`config.mk`:
```
export PLATFORM = ihp-sg13g2
export DESIGN_NAME = prewrap_host_seq
export DESIGN_NICKNAME = d
export VERILOG_FILES = /design/src/rtl/prewrap_host_pkg.sv /design/src/rtl/prewrap_host_seq_rd_port.sv /design/src/rtl/prewrap_host_seq.sv
export SDC_FILE = /design/constraint.sdc
export NUM_CORES = 1
export LEC_CHECK = 0
export BUFFER_PORTS_ARGS = -buffer_cell sg13g2_buf_2
export CAP_MARGIN = 20
export CORE_MARGIN = 22
export CORE_UTILIZATION = 47
export CTS_CLUSTER_DIAMETER = 200
export DETAILED_ROUTE_END_ITERATION = 16
export PLACE_DENSITY_LB_ADDON = 0.25
export SYNTH_ARGS = -nofsm -noshare
export SYNTH_HDL_FRONTEND = slang
export SYNTH_HIERARCHICAL = 1
export SYNTH_SLANG_ARGS = --single-unit
```
`constraint.sdc`:
```
create_clock -name clk -period 3.99 [get_ports clk]
set_input_delay 0 -clock clk [delete_from_list [all_inputs] [get_ports clk]]
set_output_delay 0 -clock clk [all_outputs]
set_load 0.005 [all_outputs]
```
`src/rtl/prewrap_host_pkg.sv`:
```
// Shared register map, command/status encodings and sequencer state for the
// prewrapper host-side initiator.
package prewrap_host_pkg;

  localparam logic [31:0] ADDR_NOP    = 32'd0;
  localparam logic [31:0] ADDR_CMD    = 32'd1;
  localparam logic [31:0] ADDR_DIN    = 32'd2;
  localparam logic [31:0] ADDR_STATUS = 32'd3;
  localparam logic [31:0] ADDR_DOUT   = 32'd4;
  localparam logic [31:0] ADDR_DFT    = 32'd16;

  localparam logic [31:0] CMD_RUN   = 32'd1;
  localparam logic [31:0] CMD_DUMP  = 32'd2;
  localparam logic [31:0] CMD_CLEAR = 32'd4;

  localparam int unsigned STAT_DONE = 0;
  localparam int unsigned STAT_ERR  = 1;

  typedef enum logic [3:0] {
    StIdle,
    StWrDin,
    StWrGap1,
    StWrCmd,
    StWrGap2,
    StPoll,
    StRdDout,
    StResp,
    StRdDft,
    StErr,
    StWrClr,
    StClrGap
  } host_state_e;

  function automatic logic [31:0] dft_addr(input logic [3:0] idx);
    return ADDR_DFT + {28'd0, idx};
  endfunction

endpackage

```
`src/rtl/prewrap_host_seq_rd_port.sv`:
```
// Read port: presents a read address for RD_LAT cycles and flags the last
// cycle, in which the prewrapper's read data is valid.
module prewrap_rd_port
  import prewrap_host_pkg::*;
#(
  parameter int unsigned RD_LAT = 1
) (
  input  logic        clk_i,
  input  logic        rst_i,
  input  logic        start_i,
  input  logic [31:0] addr_i,
  output logic [31:0] axi_rd_addr_o,
  input  logic [31:0] axi_rd_msg_i,
  output logic        done_o,
  output logic [31:0] data_o
);

  localparam int unsigned CntW = (RD_LAT > 1) ? $clog2(RD_LAT) : 1;

  logic            busy_q, busy_d;
  logic [CntW-1:0] cnt_q, cnt_d;
  logic [31:0]     addr_q, addr_d;

  assign done_o        = busy_q && (cnt_q == '0);
  assign data_o        = axi_rd_msg_i;
  assign axi_rd_addr_o = addr_q;

  // A new start in the done cycle chains reads back to back.
  always_comb begin
    busy_d = busy_q;
    cnt_d  = cnt_q;
    addr_d = addr_q;
    if (start_i) begin
      busy_d = 1'b1;
      cnt_d  = CntW'(RD_LAT - 1);
      addr_d = addr_i;
    end else if (done_o) begin
      busy_d = 1'b0;
      cnt_d  = '0;
      addr_d = ADDR_NOP;
    end else if (busy_q) begin
      cnt_d = cnt_q - 1'b1;
    end
  end

  always_ff @(posedge clk_i or posedge rst_i) begin
    if (rst_i) begin
      busy_q <= 1'b0;
      cnt_q  <= '0;
      addr_q <= ADDR_NOP;
    end else begin
      busy_q <= busy_d;
      cnt_q  <= cnt_d;
      addr_q <= addr_d;
    end
  end

endmodule

```
`src/rtl/prewrap_host_seq.sv`:
```
// Host-side sequencer: turns one request into DIN write, run command, status
// polling, DOUT read and optional scan-dump reads, returning words on a stream.
module prewrap_host_seq
  import prewrap_host_pkg::*;
#(
  parameter int unsigned RD_LAT     = 1,
  parameter int unsigned DUMP_WORDS = 1,
  parameter int unsigned POLL_MAX   = 1024
) (
  input  logic        clk,
  input  logic        reset,
  input  logic        req_valid,
  output logic        req_ready,
  input  logic [31:0] req_din,
  input  logic        req_dump,
  output logic        resp_valid,
  input  logic        resp_ready,
  output logic [31:0] resp_data,
  output logic        resp_is_dft,
  output logic        resp_last,
  output logic        resp_err,
  output logic [31:0] axi_rd_addr,
  output logic [31:0] axi_wr_addr,
  output logic [31:0] axi_wr_msg,
  input  logic [31:0] axi_rd_msg
);

  localparam int unsigned PollW   = $clog2(POLL_MAX + 1);
  localparam logic [3:0]  LastIdx = 4'(DUMP_WORDS - 1);

  host_state_e      state_q, state_d;
  logic [31:0]      din_q, din_d;
  logic             dump_q, dump_d;
  logic [PollW-1:0] poll_cnt_q, poll_cnt_d;
  logic [3:0]       word_idx_q, word_idx_d;

  logic        req_ready_q, req_ready_d;
  logic        resp_valid_q, resp_valid_d;
  logic [31:0] resp_data_q, resp_data_d;
  logic        resp_is_dft_q, resp_is_dft_d;
  logic        resp_last_q, resp_last_d;
  logic        resp_err_q, resp_err_d;
  logic [31:0] wr_addr_q, wr_addr_d;
  logic [31:0] wr_msg_q, wr_msg_d;

  logic        rd_start;
  logic [31:0] rd_start_addr;
  logic        rd_done;
  logic [31:0] rd_data;

  prewrap_rd_port #(
    .RD_LAT(RD_LAT)
  ) u_rd_port (
    .clk_i        (clk),
    .rst_i        (reset),
    .start_i      (rd_start),
    .addr_i       (rd_start_addr),
    .axi_rd_addr_o(axi_rd_addr),
    .axi_rd_msg_i (axi_rd_msg),
    .done_o       (rd_done),
    .data_o       (rd_data)
  );

  always_comb begin
    state_d       = state_q;
    din_d         = din_q;
    dump_d        = dump_q;
    poll_cnt_d    = poll_cnt_q;
    word_idx_d    = word_idx_q;
    resp_data_d   = resp_data_q;
    resp_is_dft_d = resp_is_dft_q;
    resp_last_d   = resp_last_q;
    resp_err_d    = resp_err_q;
    rd_start      = 1'b0;
    rd_start_addr = ADDR_NOP;

    unique case (state_q)
      StIdle: begin
        poll_cnt_d = '0;
        word_idx_d = '0;
        if (req_valid && req_ready_q) begin
          din_d   = req_din;
          dump_d  = req_dump;
          state_d = StWrDin;
        end
      end
      StWrDin:  state_d = StWrGap1;
      StWrGap1: state_d = StWrCmd;
      StWrCmd:  state_d = StWrGap2;
      StWrGap2: begin
        rd_start      = 1'b1;
        rd_start_addr = ADDR_STATUS;
        state_d       = StPoll;
      end
      StPoll: begin
        if (rd_done) begin
          // An error status still finishes the run; the output is read as usual.
          if (rd_data[STAT_DONE] || rd_data[STAT_ERR]) begin
            rd_start      = 1'b1;
            rd_start_addr = ADDR_DOUT;
            state_d       = StRdDout;
          end else begin
            poll_cnt_d = poll_cnt_q + 1'b1;
            if (poll_cnt_d == PollW'(POLL_MAX)) begin
              resp_data_d   = '0;
              resp_is_dft_d = 1'b0;
              resp_last_d   = 1'b1;
              resp_err_d    = 1'b1;
              state_d       = StErr;
            end else begin
              rd_start      = 1'b1;
              rd_start_addr = ADDR_STATUS;
            end
          end
        end
      end
      StRdDout: begin
        if (rd_done) begin
          resp_data_d   = rd_data;
          resp_is_dft_d = 1'b0;
          resp_last_d   = !dump_q;
          resp_err_d    = 1'b0;
          state_d       = StResp;
        end
      end
      StResp: begin
        if (resp_ready) begin
          if (resp_last_q) begin
            state_d = StWrClr;
          end else begin
            if (resp_is_dft_q) begin
              word_idx_d = word_idx_q + 1'b1;
            end
            rd_start      = 1'b1;
            rd_start_addr = dft_addr(word_idx_d);
            state_d       = StRdDft;
          end
        end
      end
      StRdDft: begin
        if (rd_done) begin
          resp_data_d   = rd_data;
          resp_is_dft_d = 1'b1;
          resp_last_d   = (word_idx_q == LastIdx);
          resp_err_d    = 1'b0;
          state_d       = StResp;
        end
      end
      StErr: begin
        if (resp_ready) begin
          state_d = StWrClr;
        end
      end
      StWrClr:  state_d = StClrGap;
      StClrGap: state_d = StIdle;
      default:  state_d = StIdle;
    endcase

    // Outputs are registered copies of what the next state presents.
    req_ready_d  = (state_d == StIdle);
    resp_valid_d = (state_d == StResp) || (state_d == StErr);
    if (!resp_valid_d) begin
      resp_data_d   = '0;
      resp_is_dft_d = 1'b0;
      resp_last_d   = 1'b0;
      resp_err_d    = 1'b0;
    end

    wr_addr_d = ADDR_NOP;
    wr_msg_d  = '0;
    case (state_d)
      StWrDin: begin
        wr_addr_d = ADDR_DIN;
        wr_msg_d  = din_d;
      end
      StWrCmd: begin
        wr_addr_d = ADDR_CMD;
        wr_msg_d  = dump_q ? (CMD_RUN | CMD_DUMP) : CMD_RUN;
      end
      StWrClr: begin
        wr_addr_d = ADDR_CMD;
        wr_msg_d  = CMD_CLEAR;
      end
      default: ;
    endcase
  end

  always_ff @(posedge clk or posedge reset) begin
    if (reset) begin
      state_q       <= StIdle;
      din_q         <= '0;
      dump_q        <= 1'b0;
      poll_cnt_q    <= '0;
      word_idx_q    <= '0;
      req_ready_q   <= 1'b0;
      resp_valid_q  <= 1'b0;
      resp_data_q   <= '0;
      resp_is_dft_q <= 1'b0;
      resp_last_q   <= 1'b0;
      resp_err_q    <= 1'b0;
      wr_addr_q     <= ADDR_NOP;
      wr_msg_q      <= '0;
    end else begin
      state_q       <= state_d;
      din_q         <= din_d;
      dump_q        <= dump_d;
      poll_cnt_q    <= poll_cnt_d;
      word_idx_q    <= word_idx_d;
      req_ready_q   <= req_ready_d;
      resp_valid_q  <= resp_valid_d;
      resp_data_q   <= resp_data_d;
      resp_is_dft_q <= resp_is_dft_d;
      resp_last_q   <= resp_last_d;
      resp_err_q    <= resp_err_d;
      wr_addr_q     <= wr_addr_d;
      wr_msg_q      <= wr_msg_d;
    end
  end

  assign req_ready   = req_ready_q;
  assign resp_valid  = resp_valid_q;
  assign resp_data   = resp_data_q;
  assign resp_is_dft = resp_is_dft_q;
  assign resp_last   = resp_last_q;
  assign resp_err    = resp_err_q;
  assign axi_wr_addr = wr_addr_q;
  assign axi_wr_msg  = wr_msg_q;

endmodule

```
Yosys cells after proc, flatten, opt, wreduce, memory -nomap -nowiden
Cells that the tools add are included.

$add $sub $neg: 4. Equality and inequality tests: 28. Multiplexer cells: 64. Bitwise logic cells: 1. Reductions and logical operators: 19.

Operators by type and width (number): $mux 32 (9); $pmux 32 s3 (1); $pmux 32 s2 (1); $mux 4 (13); $pmux 4 s10 (1); $mux 1 (22); $mux 11 (2); $pmux 11 s2 (1); $eq 4x3->1 const B (5); $eq 4x4->1 const B (5); $pmux 6 s3 (1); $ne 3x3->1 const B (5); $eq 4x2->1 const B (3); $logic_not 4->1 (3); $mux 6 (2); $add 11x1->11 const B (1); $eq 11x11->1 const B (1); $pmux 1 s3 (3); $eq 4x1->1 const B (2); $ne 2x2->1 const B (4); $pmux 4 s2 (1); $add 5x4->6 const A (1); $mux 2 (3); $mux 3 (2); other kinds (17) (24).

Register bits after elaboration: 187. Logic and storage cells: 132.

Depth between registers and ports, before layout
Gate-level depths: netlist of run 1.

Depth in word-level cells: 10. Gate-level depth with buffers: 11.

Cells and area by module
The synthesis of run 1 kept the hierarchy.

Modules (own cells, without submodules): prewrap_host_seq (times used 1, cells an instance 399, area each 7765.5 um2); prewrap_rd_port (times used 1, cells an instance 178, area each 3001.0 um2).

Worst setup path before layout of run 1
No wires, ideal clock.

Kind: reg-to-reg. From: register u_rd_port.busy_q. To: register resp_data_q[10] (netlist: resp_data[10]). Data arrival time: 1237 ps. Setup slack: 2634 ps. Stages on the path, launching flop included: 12. Path buffers: 4. Clock period less this slack: 1356 ps. Path through: dfrbpq_1 -> nor2b_2 -> buf_8 -> buf_16 -> nand2b_1 -> nor4_2 -> nand2b_1 -> and4_1 -> o21ai_1 -> buf_4 -> buf_8 -> and3_1.

Word-level cells in the longest chain between the ends: 7. Elaborated cells on any way between the ends: 14.

Ends and longest elaborated chain: from (decl) (RTL line prewrap_host_seq_rd_port.sv:20) `logic busy_q, busy_d;`; from (signal assigned) (RTL line prewrap_host_seq_rd_port.sv:52) `busy_q <= busy_d;`; $logic_and 1x1->1 * (RTL line prewrap_host_seq_rd_port.sv:24) `assign done_o = busy_q && (cnt_q == '0);`; via rd_done (RTL line prewrap_host_seq.sv:48) `logic rd_done;`; $mux 4, on equally long branches (RTL line prewrap_host_seq.sv:96, prewrap_host_seq.sv:118, prewrap_host_seq.sv:141); $pmux 4 s10 (RTL line prewrap_host_seq.sv:77) `unique case (state_q)`; $eq 4x3->1 or $eq 4x4->1 (tied branches) (RTL line prewrap_host_seq.sv:161) `resp_valid_d = (state_d == StResp) || (state_d == StErr);`; $logic_or 1x1->1 (RTL line prewrap_host_seq.sv:161); $ne 3x3->1 (no source line) or $ne 3x2->1 (tied branches); $reduce_and 5->1 (no source line); to (signal assigned) (RTL line prewrap_host_seq.sv:211) `resp_data_q <= resp_data_d;`; to (decl) (RTL line prewrap_host_seq.sv:39) `logic [31:0] resp_data_q, resp_data_d;`.

Mark *: on every way through the listed nets, which the timed path passes. The rest lies on a longest branch. A chain may end at the register's enable or synchronous reset.

Worst setup path in the final report of run 1
From: register state_q[3]. To: register resp_data_q[22] (netlist: resp_data[22]).

Word-level cells in the longest chain between the ends: 8. Elaborated cells on any way between the ends: 31.

Ends and longest elaborated chain: from (decl) (RTL line prewrap_host_seq.sv:31) `host_state_e state_q, state_d;`; from (signal assigned) (RTL line prewrap_host_seq.sv:190) `state_q <= StIdle;`; from (signal assigned) (RTL line prewrap_host_seq.sv:204) `state_q <= state_d;`; $mux 4 (RTL line prewrap_host_seq.sv:104) `if (poll_cnt_d == PollW'(POLL_MAX)) begin`; $mux 4 (RTL line prewrap_host_seq.sv:98) `if (rd_data[STAT_DONE] || rd_data[STAT_ERR]) begin`; $mux 4 (RTL line prewrap_host_seq.sv:96) `if (rd_done) begin`; $pmux 4 s10 (RTL line prewrap_host_seq.sv:77); $eq 4x3->1 or $eq 4x4->1 (tied branches) (RTL line prewrap_host_seq.sv:161); $logic_or 1x1->1 (RTL line prewrap_host_seq.sv:161); $ne 3x3->1 (no source line) or $ne 3x2->1 (tied branches); $reduce_and 5->1 (no source line).

Parallel ways exist; a longest one is shown, timed or not.

==> impl_metrics.xml, run 1 <==
<?xml version="1.0" encoding="UTF-8"?>
<metrics>
  <group name="run_status">
    <metric name="status" unit="">complete, but fails checks</metric>
    <metric name="failing_checks" unit="">max-fanout violations</metric>
  </group>
  <group name="min_path">
    <metric name="timing.hold.worst.class" unit="">input pin to flop</metric>
    <metric name="hold_path.startpoint" unit="">resp_ready</metric>
  </group>
  <group name="clock_tree">
    <metric name="cts_num_sinks" unit="">125</metric>
    <metric name="cts_max_level" unit="">5</metric>
    <metric name="cts_tree" unit="">done</metric>
    <metric name="cts_max_path_buffers" unit="">3</metric>
    <metric name="clockRootBuffer" unit="">buf_8</metric>
    <metric name="worstSkewPairLatency" unit="ps">370</metric>
    <metric name="post_cts_resized" unit="">0</metric>
    <metric name="post_cts.repair.setup_buffers" unit="">0</metric>
    <metric name="tritoncts.num_buffers" unit="">49</metric>
    <metric name="path_clk_slew" unit="ps">20</metric>
  </group>
  <group name="placement">
    <metric name="dpl_worst_slack" unit="ps">1875</metric>
    <metric name="place.detailed.hpwl" unit="um">17560</metric>
    <metric name="finalWeightedCongestion" unit="">0.6168</metric>
    <metric name="place.port_buffers" unit="">171</metric>
    <metric name="placement.cell_area" unit="um^2">12170</metric>
    <metric name="placed_cells" unit="">765</metric>
  </group>
  <group name="route">
    <metric name="route.vias.total" unit="">4776</metric>
    <metric name="avgViaCountPerCell" unit="">5.391</metric>
    <metric name="totalWireLength" unit="um">24770</metric>
    <metric name="drt-pass1-iter-count" unit="">4</metric>
    <metric name="drc" unit="">0</metric>
    <metric name="routed_wire_length_per_instance" unit="um">27.95</metric>
    <metric name="first_iter_violations" unit="">234</metric>
    <metric name="antenna_left" unit="">0</metric>
  </group>
  <group name="sta">
    <metric name="timing.fmax" unit="MHz">467.9</metric>
    <metric name="max-slew-margin-rel" unit="%">77.09</metric>
    <metric name="rsz0062_at_grt" unit="">no</metric>
    <metric name="setup-tns-final" unit="ps">0</metric>
    <metric name="min_period" unit="ps">2137</metric>
    <metric name="postLayoutSetupSlackWorst" unit="ps">1853</metric>
    <metric name="tightestPinTransition" unit="ps">574.4</metric>
    <metric name="final_hold_violation_count" unit="">0</metric>
    <metric name="period_share" unit="%">53.56</metric>
    <metric name="hold_ws" unit="ps">59.33</metric>
    <metric name="worst_clock_skew" unit="ps">6.104</metric>
    <metric name="report.final.slew_viol_count" unit="">0</metric>
    <metric name="setup_violations" unit="">0</metric>
    <metric name="drv_fanout" unit="">1</metric>
  </group>
  <group name="floorplanning">
    <metric name="num_rows" unit="">39</metric>
    <metric name="boundary_pin_count" unit="">202</metric>
    <metric name="die_height" unit="um">195.4</metric>
    <metric name="core-area" unit="um^2">22290</metric>
    <metric name="die_area" unit="um^2">38160</metric>
    <metric name="tap_cells" unit="">0</metric>
    <metric name="die_w" unit="um">195.4</metric>
    <metric name="initial_utilization" unit="%">48.30</metric>
  </group>
  <group name="cells_and_area">
    <metric name="fin_area" unit="um^2">14820</metric>
    <metric name="n_antenna_cell" unit="">0</metric>
    <metric name="n_fill_cell" unit="">1001</metric>
    <metric name="num-nets-final" unit="">954</metric>
    <metric name="fin_util" unit="%">66.47</metric>
    <metric name="final_cell_count_no_fill" unit="">886</metric>
    <metric name="syn_to_final_growth" unit="%">37.61</metric>
    <metric name="layout-drive-gt1-share" unit="%">25.40</metric>
  </group>
  <group name="grt">
    <metric name="globalRoute.totalOverflow" unit="">0</metric>
    <metric name="pin_count_of_the_biggest_net_entering_global_routing" unit="">17</metric>
    <metric name="grt_pass1_wl" unit="um">37320</metric>
    <metric name="vias_in_the_first_global_route" unit="">5063</metric>
    <metric name="groute.usage.overall" unit="%">8.680</metric>
    <metric name="initial_antenna_violation_count" unit="">0</metric>
  </group>
  <group name="synthesis">
    <metric name="synth.area.top_cells" unit="">dfrbpq_1, mux2_1, buf_1, o21ai_1, and3_1</metric>
    <metric name="avgSynthCellArea" unit="um^2">18.66</metric>
    <metric name="yosys_warnings" unit="">4</metric>
    <metric name="netlist_instances" unit="">577</metric>
    <metric name="mappedNetlistArea" unit="um^2">10770</metric>
    <metric name="postSynthRegisterBits" unit="">125</metric>
    <metric name="synth_top_flop_cell" unit="">dfrbpq_1</metric>
    <metric name="synthDominantCellAreaShare" unit="%">56.88</metric>
    <metric name="post-synth-top-area-cell" unit="">dfrbpq_1</metric>
    <metric name="synth.lib_cells_used.distinct" unit="">33</metric>
    <metric name="synth_seq_area_share" unit="%">56.88</metric>
  </group>
  <group name="worst_setup_path">
    <metric name="critPathLaunchType" unit="">flop</metric>
    <metric name="worstSetupPathType" unit="">flop to flop</metric>
    <metric name="timing.critical_path.to_type" unit="">flop</metric>
    <metric name="critical_path_peak_fanout" unit="">8</metric>
    <metric name="setup.worst_path.start" unit="">state_q[3]$_DFF_PP0_</metric>
    <metric name="arrival" unit="ps">2370</metric>
    <metric name="critical_path.reg2reg.startpoint" unit="">state_q[3]$_DFF_PP0_</metric>
    <metric name="required_time_of_the_critical_path" unit="ps">4230</metric>
  </group>
  <group name="pwr">
    <metric name="total_leakage_power" unit="nW">602.3</metric>
    <metric name="pwr_density_cell" unit="nW/um^2">309.0</metric>
    <metric name="report.power.total" unit="mW">4.578</metric>
    <metric name="worst_ir_drop_vdd" unit="mV">2.769</metric>
  </group>
  <group name="job">
    <metric name="max-cap-violations" unit="">0</metric>
  </group>
</metrics>
path summary, 6_finish.rpt:
kind                            slack (ps)                                     end  cells past startpoint
worst max-delay path                  1850               resp_data[22]$_DFFE_PP0P_                     11
min in group asynchronous              320  u_rd_port/axi_rd_addr_o[4]$_DFFE_PP0P_                      3
worst min-delay path                    60                    state_q[3]$_DFF_PP0_                      4
max in group asynchronous             2830                axi_wr_msg[15]$_DFF_PP0_                      6
worst min register to register         260             u_rd_port/cnt_q$_DFFE_PP0P_                      1
worst max register to register        1850               resp_data[22]$_DFFE_PP0P_                     11
report_power, final:
part / switching (mW) / internal (mW)
combinational: 0.458 / 0.437
clock: 0.463 / 1.19
sequential: 0.0649 / 1.97
flip-flops by register name, indices dropped and copies added (netlist names), 2 cells and up:
register	cells
axi_wr_msg	32
resp_data	32
u_rd_port/axi_rd_addr_o	32
poll_cnt_q	11
state_q	4
word_idx_q	4
axi_wr_addr	2
cell usage after synthesis, types with 7 or more instances:
| cell | n |
|---|---|
| dfrbpq_1 | 125 |
| buf_1 | 70 |
| o21ai_1 | 50 |
| nand2_1 | 41 |
| and2_1 | 39 |
| nand2b_1 | 38 |
| mux2_1 | 34 |
| and3_1 | 32 |
| nor2_1 | 22 |
| buf_2 | 13 |
| inv_1 | 13 |
| a21oi_1 | 10 |
| a21o_1 | 9 |
| nand3_1 | 9 |
| nor3_1 | 7 |
critical path: stages, from the launching register on:
cell,delay (ps)
dfrbpq_1,190
buf_1,160
buf_1,180
nor2b_1,160
o21ai_1,80
a221oi_1,260
o21ai_1,100
o21ai_1,190
buf_1,170
buf_1,170
buf_1,180
and3_1,170
per-layer routing:
metal / global-route usage, % / up-vias / wire (um)
Metal1: - / 2514 / -
Metal2: 22.11 / 2151 / 13490
Metal3: 13.34 / 109 / 10550
Metal4: 0.3011 / 2 / 712
Metal5: 0 / - / 12
kinds of logic after synthesis:
kind of cell / after synthesis / synth area share (%)
multiplexers: 34 / 5.730
flip-flops: 125 / 56.88
buffers and inverters: 110 / 9.724
other: 1 / 0.06741
AND/OR/NAND/NOR: 222 / 19.43
XOR/XNOR: 12 / 1.618
AO/OA/AOI/OAI: 73 / 6.554
layout make-up:
class,count,area (um^2),area share (%)
clock buffers,49,1504,10.15
repair buffers,298,3099,20.92
clock inverters,3,16.33,0.1102
tie cells,57,413.7,2.792
flip-flops and latches,125,6124,41.33
inverters,13,70.76,0.4776
multi-input cells,341,3589,24.22
placed cells by master (no fill, tap or decap):
cell,instances
nor4_2,1
tielo,57
nand2b_2,1
nor2b_1,5
buf_8,33
o21ai_1,50
nor2b_2,3
nor4_1,6
or3_1,3
nand4_1,5
and2_1,39
mux2_1,34
or2_1,6
and4_1,1
a21oi_1,10
buf_16,16
nor3_1,7
xnor2_1,6
nand3b_1,3
nor2_1,22
dfrbpq_1,125
xor2_1,6
a221oi_1,1
dlygate4sd3_1,69
nand2_1,41
a21o_1,9
a22oi_1,3
nand3_1,9
buf_1,58
nand2b_1,38
buf_2,171
inv_1,16
and3_1,32
timing repair:
| item | CTS | global route |
|---|---|---|
| endpoints found under the setup margin | 0 | 0 |
| hold buffers | 69 | 0 |
| endpoints found under the hold margin | 69 | 0 |
Note: power is estimated with default switching activity, not from simulation.
==> run 2, diff against run 1 <==
==> constraint.sdc (replaced) <==
create_clock -name clk -period 1.77 [get_ports clk]
set_input_delay 0 -clock clk [delete_from_list [all_inputs] [get_ports clk]]
set_output_delay 0 -clock clk [all_outputs]
set_load 0.005 [all_outputs]
==> run 2 against run 1 <==
The flow still finishes with violations (max-fanout violations). Combinational power grew 140%. Clock skew is essentially flat. Clock power grew 130%. Maximum frequency grew 27%. Hold slack lost 35 ps. Final cell count grew 2.4%. Setup slack lost 1800 ps. Non-clock buffer count grew 21. Critical path depth shrank 3.
==> impl_metrics.xml, run 2 (same netlist as run 1, synthesis figures left out) <==
<?xml version="1.0" encoding="UTF-8"?>
<metrics>
  <group name="placement">
    <metric name="place.detailed.hpwl" unit="um">17880</metric>
    <metric name="placement.cell_area" unit="um^2">12320</metric>
    <metric name="place.port_buffers" unit="">171</metric>
    <metric name="placed_cells" unit="">784</metric>
    <metric name="finalWeightedCongestion" unit="">0.5946</metric>
  </group>
  <group name="worst_setup_path">
    <metric name="critical_path_peak_fanout" unit="">8</metric>
    <metric name="worstSetupPathType" unit="">flop to flop</metric>
    <metric name="worstRegToRegCells" unit="">8</metric>
    <metric name="arrival" unit="ps">1920</metric>
    <metric name="setup.worst_path.start" unit="">state_q[0]$_DFF_PP0_</metric>
    <metric name="r2r-end" unit="">axi_wr_msg[2]$_DFF_PP0_</metric>
    <metric name="critical_path.reg2reg.startpoint" unit="">state_q[0]$_DFF_PP0_</metric>
    <metric name="required_time_of_the_critical_path" unit="ps">2010</metric>
    <metric name="timing.critical_path.to_type" unit="">flop</metric>
    <metric name="critPathLaunchType" unit="">flop</metric>
    <metric name="r2r_setup_slack" unit="ps">90</metric>
  </group>
  <group name="sta">
    <metric name="drv_fanout" unit="">1</metric>
    <metric name="worst_clock_skew" unit="ps">6.208</metric>
    <metric name="tightestPinTransition" unit="ps">327.6</metric>
    <metric name="min_period" unit="ps">1682</metric>
    <metric name="max-slew-margin-rel" unit="%">86.93</metric>
    <metric name="setup-tns-final" unit="ps">0</metric>
    <metric name="period_share" unit="%">95.04</metric>
    <metric name="setup_violations" unit="">0</metric>
    <metric name="report.final.slew_viol_count" unit="">0</metric>
    <metric name="rsz0062_at_grt" unit="">yes</metric>
    <metric name="timing.fmax" unit="MHz">594.5</metric>
    <metric name="final_hold_violation_count" unit="">0</metric>
  </group>
  <group name="pwr">
    <metric name="report.power.total" unit="mW">10.46</metric>
    <metric name="worst_ir_drop_vdd" unit="mV">10.74</metric>
    <metric name="total_leakage_power" unit="nW">591.5</metric>
    <metric name="pwr_density_cell" unit="nW/um^2">697.4</metric>
  </group>
  <group name="clock_tree">
    <metric name="path_clk_slew" unit="ps">20</metric>
    <metric name="cts_tree" unit="">done</metric>
    <metric name="clockRootBuffer" unit="">buf_8</metric>
    <metric name="tritoncts.num_buffers" unit="">49</metric>
    <metric name="worstSkewPairLatency" unit="ps">360</metric>
    <metric name="cts_max_level" unit="">5</metric>
    <metric name="cts_num_sinks" unit="">125</metric>
    <metric name="cts_max_path_buffers" unit="">3</metric>
  </group>
  <group name="run_status">
    <metric name="failing_checks" unit="">max-fanout violations</metric>
    <metric name="status" unit="">complete, but fails checks</metric>
  </group>
  <group name="cells_and_area">
    <metric name="fin_area" unit="um^2">15000</metric>
    <metric name="layout_commonest_cell" unit="">buf_2</metric>
    <metric name="final_cell_count_no_fill" unit="">907</metric>
    <metric name="fin_util" unit="%">67.31</metric>
    <metric name="n_antenna_cell" unit="">0</metric>
    <metric name="layout-drive-gt1-share" unit="%">25.91</metric>
    <metric name="n_fill_cell" unit="">994</metric>
    <metric name="syn_to_final_growth" unit="%">39.35</metric>
    <metric name="most-common-layout-cells" unit="">buf_2, dfrbpq_1, buf_1, dlygate4sd3_1, tielo</metric>
    <metric name="num-nets-final" unit="">975</metric>
  </group>
  <group name="floorplanning">
    <metric name="boundary_pin_count" unit="">202</metric>
    <metric name="core-area" unit="um^2">22290</metric>
    <metric name="initial_utilization" unit="%">48.30</metric>
    <metric name="die_height" unit="um">195.4</metric>
    <metric name="die_w" unit="um">195.4</metric>
    <metric name="tap_cells" unit="">0</metric>
    <metric name="die_area" unit="um^2">38160</metric>
    <metric name="num_rows" unit="">39</metric>
  </group>
  <group name="min_path">
    <metric name="worstHoldPathCells" unit="">3</metric>
    <metric name="hold_path.startpoint" unit="">req_valid</metric>
    <metric name="timing.hold.worst.class" unit="">input pin to flop</metric>
    <metric name="hold_path_end" unit="">axi_wr_msg[0]$_DFF_PP0_</metric>
  </group>
  <group name="grt">
    <metric name="vias_in_the_first_global_route" unit="">5215</metric>
    <metric name="globalRoute.totalOverflow" unit="">0</metric>
    <metric name="initial_antenna_violation_count" unit="">0</metric>
    <metric name="grt_pass1_wl" unit="um">38530</metric>
    <metric name="pin_count_of_the_biggest_net_entering_global_routing" unit="">17</metric>
    <metric name="groute.usage.overall" unit="%">9.012</metric>
  </group>
  <group name="route">
    <metric name="drc" unit="">0</metric>
    <metric name="avgViaCountPerCell" unit="">5.398</metric>
    <metric name="route.vias.total" unit="">4896</metric>
    <metric name="antenna_left" unit="">0</metric>
    <metric name="drt-pass1-iter-count" unit="">4</metric>
    <metric name="first_iter_violations" unit="">225</metric>
    <metric name="routed_wire_length_per_instance" unit="um">28.07</metric>
    <metric name="totalWireLength" unit="um">25460</metric>
  </group>
  <group name="job">
    <metric name="max-cap-violations" unit="">0</metric>
  </group>
</metrics>
run 2: cell count changes in the layout (fill, tap and decap cells not counted), moves of 2 or more:
cell / delta
nor3_1: -2
buf_1: +16
buf_2: +5
nor3_2: +2
run 2: through the flow:
stage	hold slack, ps	setup slack (ps)
4_1_cts	1.769	45.01
6_report	23.84	87.80
2_1_floorplan	86.54	414.2
3_3_place_gp	150.8	193.1
5_1_grt	19.91	-13.07
3_5_place_dp	150.5	100.3
run 2: how the worst max path moves through the flow:
stage | endpoint | slack (ps) | cells past startpoint
floorplan | resp_data[10]$_DFFE_PP0P_ | 410 | 11
global placement | resp_data[21]$_DFFE_PP0P_ | 190 | 8
detailed placement | u_rd_port/axi_rd_addr_o[7]$_DFFE_PP0P_ | 100 | 10
CTS | axi_wr_msg[2]$_DFF_PP0_ | 50 | 8
global route | axi_wr_msg[2]$_DFF_PP0_ | -10 | 8
finish | axi_wr_msg[2]$_DFF_PP0_ | 90 | 8
run 2: repair_timing:
action / in CTS / in global routing
setup endpoints to repair: 0 / 39
setup buffers: 0 / 3
hold buffers: 68 / 0
resized for setup: 0 / 4
hold endpoints to repair: 67 / 0
run 2: cell type report:
cell class	instances	area (um^2)	share of cell area, %
tie cells	57	413.7	2.757
clock inverters	3	16.33	0.1088
inverters	13	72.58	0.4837
repair buffers	319	3259	21.72
multi-input cells	341	3614	24.09
flip-flops and latches	125	6124	40.82
clock buffers	49	1504	10.03
run 2: power by group:
group | internal, mW | switching, mW
Sequential | 4.44 | 0.165
Combinational | 1.05 | 1.07
Clock | 2.68 | 1.07
run 2: routing by layer:
| metal | share of wire, % | routed length [um] | GRT usage, % | up-vias |
|---|---|---|---|---|
| Metal4 | 2.4 | 599 | 0 | 0 |
| Metal5 | 0 | 0 | 0 | - |
| Metal2 | 55 | 14020 | 23.53 | 2248 |
| Metal3 | 43 | 10850 | 13.65 | 87 |
| Metal1 | - | - | - | 2561 |
run 2: critical path, stage by stage (launching register included):
cell and delay, ps:
dfrbpq_1 240, buf_2 160, nand2b_1 90, a21o_1 130, nand4_1 150, or2_1 170, nor3_2 130, a21o_1 110
dlygate4sd3_1 380
==> run 3, diff against run 2 <==
--- a/config.mk
+++ b/config.mk
@@ -11,7 +11,7 @@
 export CORE_UTILIZATION = 47
 export CTS_CLUSTER_DIAMETER = 200
 export DETAILED_ROUTE_END_ITERATION = 16
-export PLACE_DENSITY_LB_ADDON = 0.25
+export PLACE_DENSITY = 0.77
 export SYNTH_ARGS = -nofsm -noshare
 export SYNTH_HDL_FRONTEND = slang
 export SYNTH_HIERARCHICAL = 1
==> run 3 against run 2 <==
The flow still finishes with violations (max-fanout violations). Routed wire length rose by 0.38%. Largest cell class unchanged. Non-clock buffer count down 4. Via count up 1.9%. Global-route usage decreased by 0.17 points. Critical path depth grew 1. Maximum frequency is 2.1% higher. Clock skew up 11 ps. Setup slack improved by 34 ps. First-iteration DRC count increased by 10%.
==> impl_metrics.xml, run 3 (same netlist as run 1, synthesis figures left out) <==
<?xml version="1.0" encoding="UTF-8"?>
<metrics>
  <group name="run_status">
    <metric name="status" unit="">complete, but fails checks</metric>
    <metric name="failing_checks" unit="">max-fanout violations</metric>
  </group>
  <group name="cells_and_area">
    <metric name="layout_commonest_cell" unit="">buf_2</metric>
    <metric name="n_antenna_cell" unit="">0</metric>
    <metric name="syn_to_final_growth" unit="%">39.23</metric>
    <metric name="fin_util" unit="%">67.25</metric>
    <metric name="most-common-layout-cells" unit="">buf_2, dfrbpq_1, dlygate4sd3_1, buf_1, tielo</metric>
    <metric name="layout-drive-gt1-share" unit="%">25.91</metric>
    <metric name="num-nets-final" unit="">971</metric>
  </group>
  <group name="route">
    <metric name="route.layer.metal2.wl" unit="um">13550</metric>
    <metric name="first_iter_violations" unit="">248</metric>
    <metric name="route.vias.total" unit="">4988</metric>
    <metric name="totalWireLength" unit="um">25560</metric>
    <metric name="antenna_left" unit="">0</metric>
    <metric name="route.metal4.wl" unit="um">915</metric>
    <metric name="routed_wire_length_per_instance" unit="um">28.30</metric>
    <metric name="avgViaCountPerCell" unit="">5.524</metric>
    <metric name="drc" unit="">0</metric>
    <metric name="drt-pass1-iter-count" unit="">4</metric>
    <metric name="metal3RoutedLength" unit="um">11090</metric>
  </group>
  <group name="sta">
    <metric name="period_share" unit="%">93.10</metric>
    <metric name="setup_violations" unit="">0</metric>
    <metric name="timing.fmax" unit="MHz">606.9</metric>
    <metric name="max-slew-margin-rel" unit="%">86.62</metric>
    <metric name="tightestPinTransition" unit="ps">335.4</metric>
    <metric name="drv_fanout" unit="">1</metric>
    <metric name="hold_ws" unit="ps">90.44</metric>
    <metric name="final_hold_violation_count" unit="">0</metric>
    <metric name="rsz0062_at_grt" unit="">no</metric>
    <metric name="worst_clock_skew" unit="ps">17.42</metric>
    <metric name="setup-tns-final" unit="ps">0</metric>
    <metric name="report.final.slew_viol_count" unit="">0</metric>
    <metric name="min_period" unit="ps">1648</metric>
  </group>
  <group name="worst_setup_path">
    <metric name="worst_path_max_delay_cell" unit="">dfrbpq_1</metric>
    <metric name="crit_path_cell_trace" unit="">buf_2, nor2b_2, nand3_1, nand2b_1, and4_1, o21ai_1, buf_8, buf_1, and3_1</metric>
    <metric name="timing.critical_path.to_type" unit="">flop</metric>
    <metric name="cp_num_buf_inv" unit="">3</metric>
    <metric name="critical-path-max-stage-delay" unit="ps">240</metric>
    <metric name="cpLargestDelayFamily" unit="">simple AND/OR/NAND/NOR gates</metric>
    <metric name="arrival" unit="ps">1890</metric>
    <metric name="critical_path_peak_fanout" unit="">8</metric>
    <metric name="worstSetupPathType" unit="">flop to flop</metric>
    <metric name="critPathLaunchType" unit="">flop</metric>
    <metric name="required_time_of_the_critical_path" unit="ps">2010</metric>
  </group>
  <group name="floorplanning">
    <metric name="die_w" unit="um">195.4</metric>
    <metric name="num_rows" unit="">39</metric>
    <metric name="die_area" unit="um^2">38160</metric>
    <metric name="tap_cells" unit="">0</metric>
    <metric name="boundary_pin_count" unit="">202</metric>
    <metric name="die_height" unit="um">195.4</metric>
    <metric name="initial_utilization" unit="%">48.30</metric>
    <metric name="core-area" unit="um^2">22290</metric>
  </group>
  <group name="placement">
    <metric name="place.port_buffers" unit="">171</metric>
    <metric name="finalWeightedCongestion" unit="">0.6283</metric>
    <metric name="place.detailed.hpwl" unit="um">18270</metric>
  </group>
  <group name="clock_tree">
    <metric name="cts_max_path_buffers" unit="">3</metric>
    <metric name="clockRootBuffer" unit="">buf_8</metric>
    <metric name="worstSkewPairLatency" unit="ps">370</metric>
    <metric name="cts_max_level" unit="">5</metric>
    <metric name="cts_num_sinks" unit="">125</metric>
    <metric name="cts_tree" unit="">done</metric>
    <metric name="path_clk_slew" unit="ps">20</metric>
    <metric name="tritoncts.num_buffers" unit="">49</metric>
  </group>
  <group name="min_path">
    <metric name="timing.hold.worst.class" unit="">input pin to flop</metric>
  </group>
  <group name="pwr">
    <metric name="pwr_density_cell" unit="nW/um^2">695.0</metric>
    <metric name="report.power.total" unit="mW">10.42</metric>
    <metric name="total_leakage_power" unit="nW">591.2</metric>
    <metric name="worst_ir_drop_vdd" unit="mV">26.27</metric>
  </group>
  <group name="grt">
    <metric name="grt_pass1_wl" unit="um">38220</metric>
    <metric name="groute.usage.overall" unit="%">8.845</metric>
    <metric name="initial_antenna_violation_count" unit="">0</metric>
    <metric name="pin_count_of_the_biggest_net_entering_global_routing" unit="">17</metric>
    <metric name="vias_in_the_first_global_route" unit="">5198</metric>
    <metric name="globalRoute.totalOverflow" unit="">0</metric>
  </group>
  <group name="job">
    <metric name="max-cap-violations" unit="">0</metric>
  </group>
</metrics>
[run 3: cell types whose count changed in the layout (fill, tap and decap cells not counted), sizes merged]
cell,previous run,this run
dlygate4sd3,68,69
buf,300,295
[run 3: power by group]
group | switching (mW) | total (mW) | internal, mW
Sequential | 0.152 | 4.59 | 4.44
Clock | 1.03 | 3.70 | 2.68
Combinational | 1.07 | 2.13 | 1.06
[run 3: what timing repair did]
action / CTS / global route
endpoints found under the hold margin: 72 / 0
gates resized for setup: 0 / 2
setup endpoints to repair: 0 / 17
hold buffers: 69 / 0
setup buffers: 0 / 0
[run 3: stage by stage]
step | cells | instance area (um^2) | worst slack, ps
floorplan | 633 | 11170 | 414.2
global placement | 782 | 12340 | 190.3
detailed placement | 782 | 12340 | 108.6
CTS | 903 | 14990 | 109.6
global route | 903 | 14990 | 10.10
finish | 903 | 14990 | 122.2
[run 3: final cells by class]
| class | count | area [um^2] |
|---|---|---|
| Tie cell | 57 | 413.7 |
| Timing Repair Buffer | 315 | 3270 |
| Fill cell | 1007 | 7299 |
| Clock inverter | 3 | 16.33 |
| Sequential cell | 125 | 6124 |
| Clock buffer | 49 | 1504 |
| Multi-Input combinational cell | 341 | 3591 |
| Inverter | 13 | 72.58 |
[run 3: final timing paths]
kind,endpoint,startpoint,depth (start not counted),slack (ps)
hold reg to reg,u_rd_port/cnt_q$_DFFE_PP0P_,u_rd_port/busy_q$_DFFE_PP0P_,1,280
min in group asynchronous,state_q[1]$_DFF_PP0_,reset,3,310
setup reg to reg,resp_data[24]$_DFFE_PP0P_,state_q[2]$_DFF_PP0_,9,120
hold / removal,word_idx_q[3]$_DFFE_PP0P_,resp_ready,5,90
setup / recovery,resp_data[24]$_DFFE_PP0P_,state_q[2]$_DFF_PP0_,9,120
max in group asynchronous,resp_data[15]$_DFFE_PP0P_,reset,6,880
[run 3: metal layers]
layer	vias up	part of all wire, %	track usage [%]
Metal1	2557	-	-
Metal4	0	3.6	0.4054
Metal2	2281	53	22.19
Metal5	-	0	0
Metal3	150	43	13.78
[run 3: worst register-to-register path, stage by stage (launching register included)]
cell,delay [ps]
dfrbpq_1,240
buf_2,140
nor2b_2,180
nand3_1,150
nand2b_1,110
and4_1,110
o21ai_1,150
buf_8,120
buf_1,160
and3_1,170
